==> src/rtl/vending_ctrl_param.sv <==
// Parametrised vending controller: coin collection, drink selection, vend, greedy change.
// Optional per-drink stock tracking is enabled by defining VEND_STOCK_EN.
module vending_ctrl_param #(
    parameter int                            CREDIT_W   = 8,
    parameter int                            N_DRINKS   = 4,
    parameter int                            SEL_W      = 2,
    parameter logic [N_DRINKS*CREDIT_W-1:0]  PRICES     = 32'h1E19140F,
    parameter logic [CREDIT_W-1:0]           MAX_CREDIT = 8'd200
) (
    input  logic                clk,
    input  logic                reset,
    input  logic                coin_valid,
    input  logic [1:0]          coin_code,
    input  logic                sel_valid,
    input  logic [SEL_W-1:0]    sel_idx,
    input  logic                cancel,
`ifdef VEND_STOCK_EN
    input  logic                restock,
    input  logic [SEL_W-1:0]    restock_idx,
    input  logic [7:0]          restock_cnt,
    output logic [N_DRINKS-1:0] sold_out,
`endif
    output logic [CREDIT_W-1:0] credit,
    output logic                coin_reject,
    output logic                sel_reject,
    output logic                dispense_valid,
    output logic [SEL_W-1:0]    dispense_idx,
    output logic                change_valid,
    output logic [1:0]          change_code,
    output logic                busy
);

    typedef enum logic [1:0] {IDLE, COLLECT, VEND, CHANGE} state_t;

    state_t              state, state_nxt;
    logic [CREDIT_W-1:0] credit_nxt;
    logic [SEL_W-1:0]    vend_idx, vend_idx_nxt;
    logic                coin_reject_nxt, sel_reject_nxt;
    logic                dispense_valid_nxt, change_valid_nxt;
    logic [SEL_W-1:0]    dispense_idx_nxt;
    logic [1:0]          change_code_nxt, change_sel;
    logic                busy_nxt;

    logic [CREDIT_W:0]   coin_sum;
    logic                coin_fits;
    logic [CREDIT_W-1:0] vend_price;
    logic                sel_in_range, sel_in_stock, sel_ok;

    function automatic logic [CREDIT_W-1:0] price_of(input logic [SEL_W-1:0] idx);
        logic [CREDIT_W-1:0] p;
        p = '0;
        for (int i = 0; i < N_DRINKS; i++)
            if (idx == SEL_W'(i)) p = PRICES[i*CREDIT_W +: CREDIT_W];
        return p;
    endfunction

    function automatic logic [CREDIT_W-1:0] coin_value(input logic [1:0] code);
        logic [CREDIT_W-1:0] v;
        case (code)
            2'd0:    v = CREDIT_W'(1);
            2'd1:    v = CREDIT_W'(5);
            2'd2:    v = CREDIT_W'(10);
            default: v = CREDIT_W'(50);
        endcase
        return v;
    endfunction

    // Cap check one bit wider than credit so an overflowing coin cannot wrap past the cap.
    assign coin_sum     = {1'b0, credit} + {1'b0, coin_value(coin_code)};
    assign coin_fits    = coin_sum <= {1'b0, MAX_CREDIT};
    assign vend_price   = price_of(vend_idx);
    assign sel_in_range = int'(sel_idx) < N_DRINKS;
    assign sel_ok       = sel_in_range && (credit >= price_of(sel_idx)) && sel_in_stock;

    always_comb begin
        change_sel = 2'd0;
        if (credit >= CREDIT_W'(50))      change_sel = 2'd3;
        else if (credit >= CREDIT_W'(10)) change_sel = 2'd2;
        else if (credit >= CREDIT_W'(5))  change_sel = 2'd1;
    end

`ifdef VEND_STOCK_EN
    logic [7:0] stock     [N_DRINKS];
    logic [7:0] stock_nxt [N_DRINKS];

    always_comb begin
        sel_in_stock = 1'b0;
        for (int i = 0; i < N_DRINKS; i++)
            if (sel_idx == SEL_W'(i)) sel_in_stock = (stock[i] != 8'd0);
    end

    // Restocking is only honoured while idle; a vend consumes one unit of the latched drink.
    always_comb begin
        for (int i = 0; i < N_DRINKS; i++) stock_nxt[i] = stock[i];
        if (state == IDLE && restock) begin
            for (int i = 0; i < N_DRINKS; i++)
                if (restock_idx == SEL_W'(i)) stock_nxt[i] = restock_cnt;
        end
        if (state == VEND) begin
            for (int i = 0; i < N_DRINKS; i++)
                if (vend_idx == SEL_W'(i) && stock[i] != 8'd0) stock_nxt[i] = stock[i] - 8'd1;
        end
    end

    always_ff @(posedge clk) begin
        for (int i = 0; i < N_DRINKS; i++) begin
            if (reset) begin
                stock[i]    <= 8'd0;
                sold_out[i] <= 1'b1;
            end else begin
                stock[i]    <= stock_nxt[i];
                sold_out[i] <= (stock_nxt[i] == 8'd0);
            end
        end
    end
`else
    assign sel_in_stock = 1'b1;
`endif

    always_comb begin
        state_nxt          = state;
        credit_nxt         = credit;
        vend_idx_nxt       = vend_idx;
        coin_reject_nxt    = 1'b0;
        sel_reject_nxt     = 1'b0;
        dispense_valid_nxt = 1'b0;
        dispense_idx_nxt   = dispense_idx;
        change_valid_nxt   = 1'b0;
        change_code_nxt    = change_code;
        case (state)
            IDLE: begin
                sel_reject_nxt = sel_valid;
                if (coin_valid) begin
                    if (coin_fits) begin
                        credit_nxt = coin_sum[CREDIT_W-1:0];
                        state_nxt  = COLLECT;
                    end else begin
                        coin_reject_nxt = 1'b1;
                    end
                end
            end
            // Cancel beats selection beats coin; selection is judged on pre-coin credit.
            COLLECT: begin
                if (cancel) begin
                    coin_reject_nxt = coin_valid;
                    state_nxt       = (credit == '0) ? IDLE : CHANGE;
                end else if (sel_valid && sel_ok) begin
                    coin_reject_nxt = coin_valid;
                    vend_idx_nxt    = sel_idx;
                    state_nxt       = VEND;
                end else begin
                    sel_reject_nxt = sel_valid;
                    if (coin_valid) begin
                        if (coin_fits) credit_nxt = coin_sum[CREDIT_W-1:0];
                        else           coin_reject_nxt = 1'b1;
                    end
                end
            end
            VEND: begin
                coin_reject_nxt    = coin_valid;
                sel_reject_nxt     = sel_valid;
                dispense_valid_nxt = 1'b1;
                dispense_idx_nxt   = vend_idx;
                credit_nxt         = credit - vend_price;
                state_nxt          = (credit_nxt != '0) ? CHANGE : IDLE;
            end
            CHANGE: begin
                coin_reject_nxt = coin_valid;
                sel_reject_nxt  = sel_valid;
                if (credit == '0) begin
                    state_nxt = IDLE;
                end else begin
                    change_valid_nxt = 1'b1;
                    change_code_nxt  = change_sel;
                    credit_nxt       = credit - coin_value(change_sel);
                    if (credit_nxt == '0) state_nxt = IDLE;
                end
            end
            default: state_nxt = IDLE;
        endcase
    end

    assign busy_nxt = (state_nxt == VEND) || (state_nxt == CHANGE);

    always_ff @(posedge clk) begin
        if (reset) begin
            state          <= IDLE;
            credit         <= '0;
            vend_idx       <= '0;
            coin_reject    <= 1'b0;
            sel_reject     <= 1'b0;
            dispense_valid <= 1'b0;
            dispense_idx   <= '0;
            change_valid   <= 1'b0;
            change_code    <= 2'd0;
            busy           <= 1'b0;
        end else begin
            state          <= state_nxt;
            credit         <= credit_nxt;
            vend_idx       <= vend_idx_nxt;
            coin_reject    <= coin_reject_nxt;
            sel_reject     <= sel_reject_nxt;
            dispense_valid <= dispense_valid_nxt;
            dispense_idx   <= dispense_idx_nxt;
            change_valid   <= change_valid_nxt;
            change_code    <= change_code_nxt;
            busy           <= busy_nxt;
        end
    end

endmodule

==> config.mk <==
export PLATFORM = asap7
export DESIGN_NAME = vending_ctrl_param
export DESIGN_NICKNAME = d
export VERILOG_FILES = /design/src/rtl/vending_ctrl_param.sv
export SDC_FILE = /design/constraint.sdc
export NUM_CORES = 1
export LEC_CHECK = 0
export BUFFER_PORTS_ARGS = -buffer_cell BUFx2_ASAP7_75t_R
export CORE_UTILIZATION = 50
export CORNER = TC
export CTS_CLUSTER_DIAMETER = 40
export DETAILED_ROUTE_END_ITERATION = 12
export PLACE_DENSITY = 0.78
export SYNTH_ARGS = -nofsm -noshare
export SYNTH_HDL_FRONTEND = slang
export SYNTH_SLANG_ARGS = --single-unit
==> constraint.sdc <==
# times in ps, capacitances in fF
create_clock -name clk -period 560 [get_ports clk]
set_input_delay 56 -clock clk [delete_from_list [all_inputs] [get_ports clk]]
set_output_delay 56 -clock clk [all_outputs]
set_load 5 [all_outputs]
==> run summary, run 1 <==
HP Class = input pin to flop
Global route overflow = 0
Die height = 10.2 um
Max Buffers Root-to-Sink = 2
Die Wd = 10.2 um
Crit path capture type = flop
Synth area leader = DFFHQNx1
Setup Crit Path Kind = flop to flop
CP Data Arrival Time = 520 ps
FMAX = 2050 MHz
Total design power = 466 uW
Min cycle time layout = 487 ps
Core box area = 63.4 sq um
DR vias/cell = 7.58
Vias in the first global route = 2421
Synth warn = 1
Setup tns final = 0 ps
Antenna Nets Post-Route = 0
GRT Resource Usage Total = 0.0896
Power density over the cells = 13000 mW/mm^2
Synth top cells by count = AO21x1, INVx1, OA211x2, DFFHQNx1, AND2x2
Remaining DRCs = 0
Layout overhead on the synthesized area = 7.50%
Routability congestion estimate = 0.614
Syn avg cell area = 0.116 sq um
RSZ-0062 raised after global routing = no
Final Cycle Share = 0.870
H-tree Lvls = 1
Count leader, synth = AO21x1
Post-CTS sizing = 0
DR vias = 2727
Cells after Synth = 286
Seq/Total Area, Yosys = 0.175
Starting Density = 0.524
Clk pin slew, worst setup/hold paths = 38 ps
Hold Worst Slack = 19.4 ps
Slew margin rel. = 0.584
Ant diodes = 0
Ys async rst share = 0
Port buffer count = 25
Count of cell types in the netlist = 42
FF/Latch Area = 5.83 sq um
Post-route core utilization = 0.563
Dominant cells by area after synthesis = DFFHQNx1, AO21x1, OA211x2, OA21x2, AND2x2
Largest net degree at the start of global routing = 19
Top cell type's share of synthesized area = 0.175
CTS tree = done
Syn Nets = 301
IO Count = 26
HPWL Detailed = 581 um
CTS hold repair buffers = 0
DIE AREA = 103 sq um
Dominant synthesized flop cell = DFFHQNx1
Setup-failing EPs final = 0
Cell area after synthesis = 33.2 sq um
Area of the multi-input gates = 23.9 sq um
Number of fill cells = 360
VDD IR-drop max = 2.74 mV
Postcts setup bufs = 0
Slew Viols, Final = 0
CTS Buf Count = 3
Router iterations before antenna repair = 4
Seq cells post-synth = 20
Crit Path Max Fanout = 7
Final Hold Viols = 0
Initial DRC count = 77
Routed WL per cell = 2.04 um
Total wire length = 736 um
Layout cell share with drive strength beyond 1 = 0.447
LEAKAGE = 0.0323 uW
Root buf cell = BUFx2
# rows = 29
Max-cap violation count = 0
Least-Margin Pin Slew = 133 ps
Startpoint types = flop
Clock Skews = 4.93 ps
Latest clock arrival within the worst-skew pair = 48 ps
Clock sink count = 20
Final nets = 318
First-pass GRT wire length = 1170 um
CP required = 593 ps
Status = complete, no violations
stage by stage:
stage	area, sq um	instances	setup slack, ps
global placement	35.4	356	71.9
floorplan	33.2	286	85.9
finish	35.7	360	72.7
CTS	35.7	360	76.4
detailed placement	35.4	356	63.2
global route	35.7	360	58.0
power breakdown:
part           internal, uW  total, uW  switching [uW]
Clock                  8.80       22.5            13.7
Sequential             63.9       82.4            18.5
Combinational           168        361             194
Total                   240        466             226
layer usage:
layer / routed length, um / vias to the layer above / GRT usage
M5: 19 / 0 / 0.0168
M4: 83 / 19 / 0.0238
M7: 0 / - / 0
M6: 0 / 0 / 0
M3: 373 / 207 / 0.189
M1: - / 1033 / -
M2: 260 / 1468 / 0.201
worst max-delay path, stage by stage, from the launching register on:
cell and delay (ps):
DFFHQNx1 78, AND4x2 54, NAND2x1 26, OA21x2 36, FAx1 40, INVx1 23, FAx1 38, XNOR2x2 37
XNOR2x2 36, AND5x1 27, AO31x2 21, OA211x2 39, AOI21x1 13
final timing paths:
kind	startpoint	end	slack, ps	depth (start not counted)
min	sel_valid	sel_reject	19	2
max reg2reg	credit[7]	busy	73	12
min reg2reg	change_code[1]	change_code[1]	75	2
max	credit[7]	busy	73	12
cell type report:
cell class	instances	share of cell area
flip-flops and latches	20	0.163
repair buffers	32	0.0681
inverters	31	0.0420
multi-input cells	215	0.670
well taps	58	0.0473
clock buffers	4	0.00938
cell families (layout without fill, tap and decap cells):
| family | count (synthesis) | after routing | share of synthesized area |
|---|---|---|---|
| adder cells (fa/ha/maj) | 6 | 6 | 0.0368 |
| AND/OR/NAND/NOR | 92 | 92 | 0.253 |
| AO/OA/AOI/OAI | 105 | 105 | 0.372 |
| flip-flops | 20 | 20 | 0.175 |
| XOR/XNOR | 12 | 12 | 0.0583 |
| buffers and inverters | 51 | 67 | 0.104 |
cells in the final DEF (no fill, tap or decap), types with 5 or more instances in the layout:
master | netlist | routed
AND2x2 | 17 | 17
AND3x1 | 12 | 12
AO21x1 | 31 | 31
AOI21x1 | 7 | 7
BUFx2 | 9 | 28
BUFx3 | 4 | 7
DFFHQNx1 | 20 | 20
FAx1 | 6 | 6
INVx1 | 25 | 25
NAND2x1 | 14 | 14
NOR2x1 | 12 | 12
OA211x2 | 23 | 23
OA21x2 | 16 | 16
OR2x2 | 14 | 14
OR3x1 | 10 | 10
OR4x1 | 5 | 5
XNOR2x2 | 9 | 9
sequential cells by signal (all words and copies together) (netlist names):
signal	cells
busy	1
change_code	2
change_valid	1
coin_reject	1
credit	8
dispense_idx	2
dispense_valid	1
sel_reject	1
state	1
vend_idx	2
(Power assumes the default switching activity.)
==> inputs of run 2 (changes only) <==
- CORE_ASPECT_RATIO: default -> 0.8
==> run 2 against run 1 <==
Effect of this change: sequential share of layout area increased by 0.080 points; worst setup slack improved by 4.2 ps; cell count decreased by 1.7%; final area decreased by 0.49%; combinational power about the same; core utilization decreased by 0.51 points; wire length decreased by 0.27%; flip-flop and latch count unchanged; clock skew increased by 0.068 ps; worst hold slack improved by 2.1 ps.
==> run summary, run 2 (synthesized netlist as in run 1, its figures left out) <==
R2R setup slack = 77 ps
Slew Viols, Final = 0
Die height = 9.29 um
Layout overhead on the synthesized area = 6.97%
Power density over the cells = 13100 mW/mm^2
CP startpoint = credit[7]
Area after DPL = 35.2 sq um
Reg power frac = 0.174
H-tree Lvls = 1
Final Cycle Share = 0.863
Clock sink count = 20
Clk pin slew, worst setup/hold paths = 36 ps
Clock Skews = 5.00 ps
Max-cap violation count = 0
Remaining DRCs = 0
Final nets = 318
Layout Cell Area excl Fill = 35.6 sq um
Postcts setup bufs = 0
Die Wd = 11.1 um
CTS tree = done
HP Class = input pin to flop
FMAX = 2070 MHz
Switching share of power = 0.484
Root buf cell = BUFx2
Max Buffers Root-to-Sink = 2
GRT Resource Usage Total = 0.0884
Vias in the first global route = 2400
Most common cell after layout, fill and taps aside = AO21x1
RSZ-0062 raised after global routing = no
Global route overflow = 0
Crit Path Max Fanout = 7
Max FFs per register = 8
Largest net degree at the start of global routing = 19
Startpoint types = flop
CTS hold repair buffers = 0
CP required = 594 ps
Largest reg by FF count = credit
Starting Density = 0.522
Setup tns final = 0 ps
Setup-failing EPs final = 0
Comb power frac = 0.776
Ant diodes = 0
Status = complete, no violations
Min cycle time layout = 483 ps
Antenna Nets Post-Route = 0
Least-Margin Pin Slew = 131 ps
VDD IR-drop max = 3.79 mV
Hold Worst Slack = 21.6 ps
Routability congestion estimate = 0.596
Router iterations before antenna repair = 4
Slew margin rel. = 0.590
First-pass GRT wire length = 1190 um
Initial DRC count = 80
DIE AREA = 103 sq um
Port buffer count = 25
R2R Path Start = credit[7]
Setup Crit Path Kind = flop to flop
Core box area = 63.7 sq um
Final Hold Viols = 0
DR vias/cell = 7.77
Latest clock arrival within the worst-skew pair = 49 ps
Crit path capture type = flop
DR vias = 2749
# rows = 26
Worst Min Path Start = sel_valid
Commonest non-fill, non-tap cells in the layout = AO21x1, BUFx2, INVx1
HPWL Detailed = 581 um
Layout cell share with drive strength beyond 1 = 0.447
CP Data Arrival Time = 517 ps
Routed WL per cell = 2.07 um
Internal power = 240 uW
LEAKAGE = 0.0323 uW
Clock power share = 0.049
CTS Buf Count = 3
Total wire length = 734 um
IO Count = 26
Post-CTS sizing = 0
Psw = 226 uW
==> run 2: final cells by class <==
cell class | count | area [sq um]
Clock buffer | 4 | 0.335
Multi-Input combinational cell | 215 | 23.9
Tap cell | 52 | 1.52
Fill cell | 358 | 28.1
Inverter | 31 | 1.50
Sequential cell | 20 | 5.83
Timing Repair Buffer | 32 | 2.43
==> run 2: path summary, 6_finish.rpt <==
kind / end / cells past startpoint
max: state[0] / 12
max reg2reg: state[0] / 12
min reg2reg: change_code[0] / 2
min: sel_reject / 2
==> run 2: per-stage QoR <==
| stage | util | setup slack [ps] | instances | total power [uW] |
|---|---|---|---|---|
| 6_report | 0.558 | 76.9 | 354 | 466 |
| 3_3_place_gp | 0.553 | 73.3 | 350 | 440 |
| 5_1_grt | 0.558 | 64.0 | 354 | 481 |
| 3_5_place_dp | 0.553 | 58.9 | 350 | 440 |
| 2_1_floorplan | - | 85.9 | 286 | 405 |
| 4_1_cts | 0.558 | 81.0 | 354 | 463 |
==> run 2: per-layer routing <==
| layer | wire [um] | vias up | global-route usage |
|---|---|---|---|
| M6 | 0 | 0 | 0 |
| M3 | 342 | 236 | 0.165 |
| M2 | 269 | 1462 | 0.224 |
| M7 | 0 | - | 0 |
| M4 | 108 | 18 | 0.0245 |
| M5 | 13 | 0 | 0.0134 |
| M1 | - | 1033 | - |
==> run 2: critical path, cell delays in order, from the launching register on <==
cell	delay [ps]
DFFHQNx1	78
AND4x2	55
NAND2x1	26
OA21x2	35
FAx1	40
INVx1	24
FAx1	38
XNOR2x2	36
XNOR2x2	36
AND5x1	27
AO31x2	22
OA211x2	39
AOI21x1	13
==> run 2: power groups by stage <==
stage                     combinational (uW)  sequential [uW]  clock (uW)
after floorplan                          329             75.6           0
after global placement                   357             83.3           0
after detailed placement                 357             83.2           0
after CTS                                359             81.1        22.8
after global routing                     375             82.3        24.1
final                                    362             81.3        22.8
==> inputs of run 3 (changes only) <==
- BUFFER_PORTS_ARGS: -buffer_cell BUFx2_ASAP7_75t_R -> default
- DONT_BUFFER_PORTS: default -> 1
- PLACE_DENSITY: 0.78 -> 0.75
==> run 3 against run 2 <==
Effect of this change: worst setup slack worse by 9.5 ps; power is 2.7% lower; fmax down 1.9%; core utilization fell by 2.4 points; sequential share of layout area increased by 0.75 points; die area did not move; sequential power hardly changed; clock skew hardly changed; non-clock buffer count is 21 lower; critical path depth did not move; critical endpoint unchanged; largest cell class unchanged; highest routed layer unchanged.
==> run summary, run 3 (synthesized netlist as in run 1, its figures left out) <==
Status = complete, no violations
Latest clock arrival within the worst-skew pair = 50 ps
Max FFs per register = 8
Top Usage Layer GRT = M2
HPWL Detailed = 567 um
LEAKAGE = 0.0303 uW
Antenna Nets Post-Route = 0
IO Count = 26
Final Hold Viols = 0
Setup Crit Path Kind = flop to flop
H-tree Lvls = 1
Setup-failing EPs final = 0
GR Util M4 = 0.0226
Slew Viols, Final = 0
Layout cell share with drive strength beyond 1 = 0.406
First-pass GRT wire length = 1160 um
CP required = 596 ps
HP Class = input pin to flop
Clk pin slew, worst setup/hold paths = 42 ps
# placed instances = 327
Vias in the first global route = 2290
Final nets = 297
Die Wd = 11.1 um
M2 Wirelength = 280 um
Crit Path Max Fanout = 7
Largest net degree at the start of global routing = 19
Slew margin rel. = 0.581
Min cycle time layout = 493 ps
Number of fill cells = 359
Clock Skews = 5.04 ps
Core box area = 63.7 sq um
CTS Buf Count = 3
Area after DPL = 33.6 sq um
CTS tree = done
DR vias = 2645
Global route overflow = 0
Layout overhead on the synthesized area = 2.33%
Grt M2 use = 0.218
Root buf cell = BUFx2
DIE AREA = 103 sq um
Final std cells w/o fill = 333
DR vias/cell = 7.94
Layout Cell Area excl Fill = 34.0 sq um
Power density over the cells = 13300 mW/mm^2
Total wire length = 734 um
Startpoint types = flop
VDD IR-drop max = 3.98 mV
Setup tns final = 0 ps
M3 Use GR = 0.165
Max Buffers Root-to-Sink = 2
FMAX = 2030 MHz
Die height = 9.29 um
M4 wire length = 94 um
GRT Resource Usage Total = 0.0875
Postcts setup bufs = 0
Initial DRC count = 56
Largest reg by FF count = credit
Starting Density = 0.522
CP max stage delay = 80 ps
Max-cap violation count = 0
Ant diodes = 0
CP Data Arrival Time = 528 ps
Least-Margin Pin Slew = 134 ps
Most common cell after layout, fill and taps aside = AO21x1
Routed wl M3 = 339 um
Crit path capture type = flop
Cells along the critical path = AND4x2 -> NAND2x1 -> OA21x2 -> FAx1 -> INVx1 -> FAx1 -> XNOR2x2 -> XNOR2x2 -> AND5x1 -> AO31x2 -> OA211x2 -> AOI21x1
Slowest-stage cell, CP = DFFHQNx1
Routability congestion estimate = 0.573
Commonest non-fill, non-tap cells in the layout = AO21x1, INVx1, OA211x2
Total design power = 453 uW
Port buffer count = 0
RSZ-0062 raised after global routing = no
Router iterations before antenna repair = 3
Final Cycle Share = 0.880
Routed WL per cell = 2.20 um
# rows = 26
Post-route core utilization = 0.534
Remaining DRCs = 0
Clock sink count = 20
run 3: cell types whose count changed in the layout (fill, tap and decap cells not counted), sizes merged:
cell | before | now
INV | 31 | 32
BUF | 36 | 14
run 3: critical path, delay by kind of cell, from the launching register on:
family          cells  cell delay [ps]
flops               1               80
fa+ha+maj           2               81
simple gates        3              110
xor+xnor            2               72
compound gates      4              108
buf+inv             1               25
run 3: stage by stage:
step	setup slack [ps]	hold slack, ps
2_1_floorplan	85.9	57.9
5_1_grt	55.5	12.3
3_5_place_dp	78.9	53.1
3_3_place_gp	85.1	53.0
6_report	67.4	13.3
4_1_cts	72.8	12.3
run 3: what timing repair did:
item	4_1_cts	5_1_grt
endpoints found under the setup margin	0	0
hold buffers	2	0
endpoints found under the hold margin	6	0
gates resized for setup	0	0
run 3: power breakdown:
group	switching (uW)	internal, uW
logic	189	161
clock network	15.3	6.33
registers	17.2	63.9
total	222	231
run 3: area by class of cell:
| type | instances | area, sq um | share of cell area |
|---|---|---|---|
| Clock buffer | 3 | 0.219 | 0.00643 |
| Clock inverter | 1 | 0.0729 | 0.00214 |
| Inverter | 31 | 1.50 | 0.0441 |
| Multi-Input combinational cell | 215 | 23.9 | 0.704 |
| Sequential cell | 20 | 5.83 | 0.171 |
| Tap cell | 52 | 1.52 | 0.0446 |
| Timing Repair Buffer | 11 | 0.933 | 0.0274 |
run 3: path summary, 6_finish.rpt:
| kind | end | start | cells after the start | slack, ps |
|---|---|---|---|---|
| worst min-delay path | sel_reject | cancel | 2 | 13 |
| worst max-delay path | state[0] | credit[7] | 12 | 67 |
| worst min register to register | dispense_valid | state[0] | 1 | 89 |
| worst max register to register | state[0] | credit[7] | 12 | 67 |
run 3: metal layers:
layer / vias up / share of wire
M3: 205 / 0.46
M4: 24 / 0.13
M6: 0 / 0
M7: - / 0
M2: 1425 / 0.38
M1: 991 / -
M5: 0 / 0.027
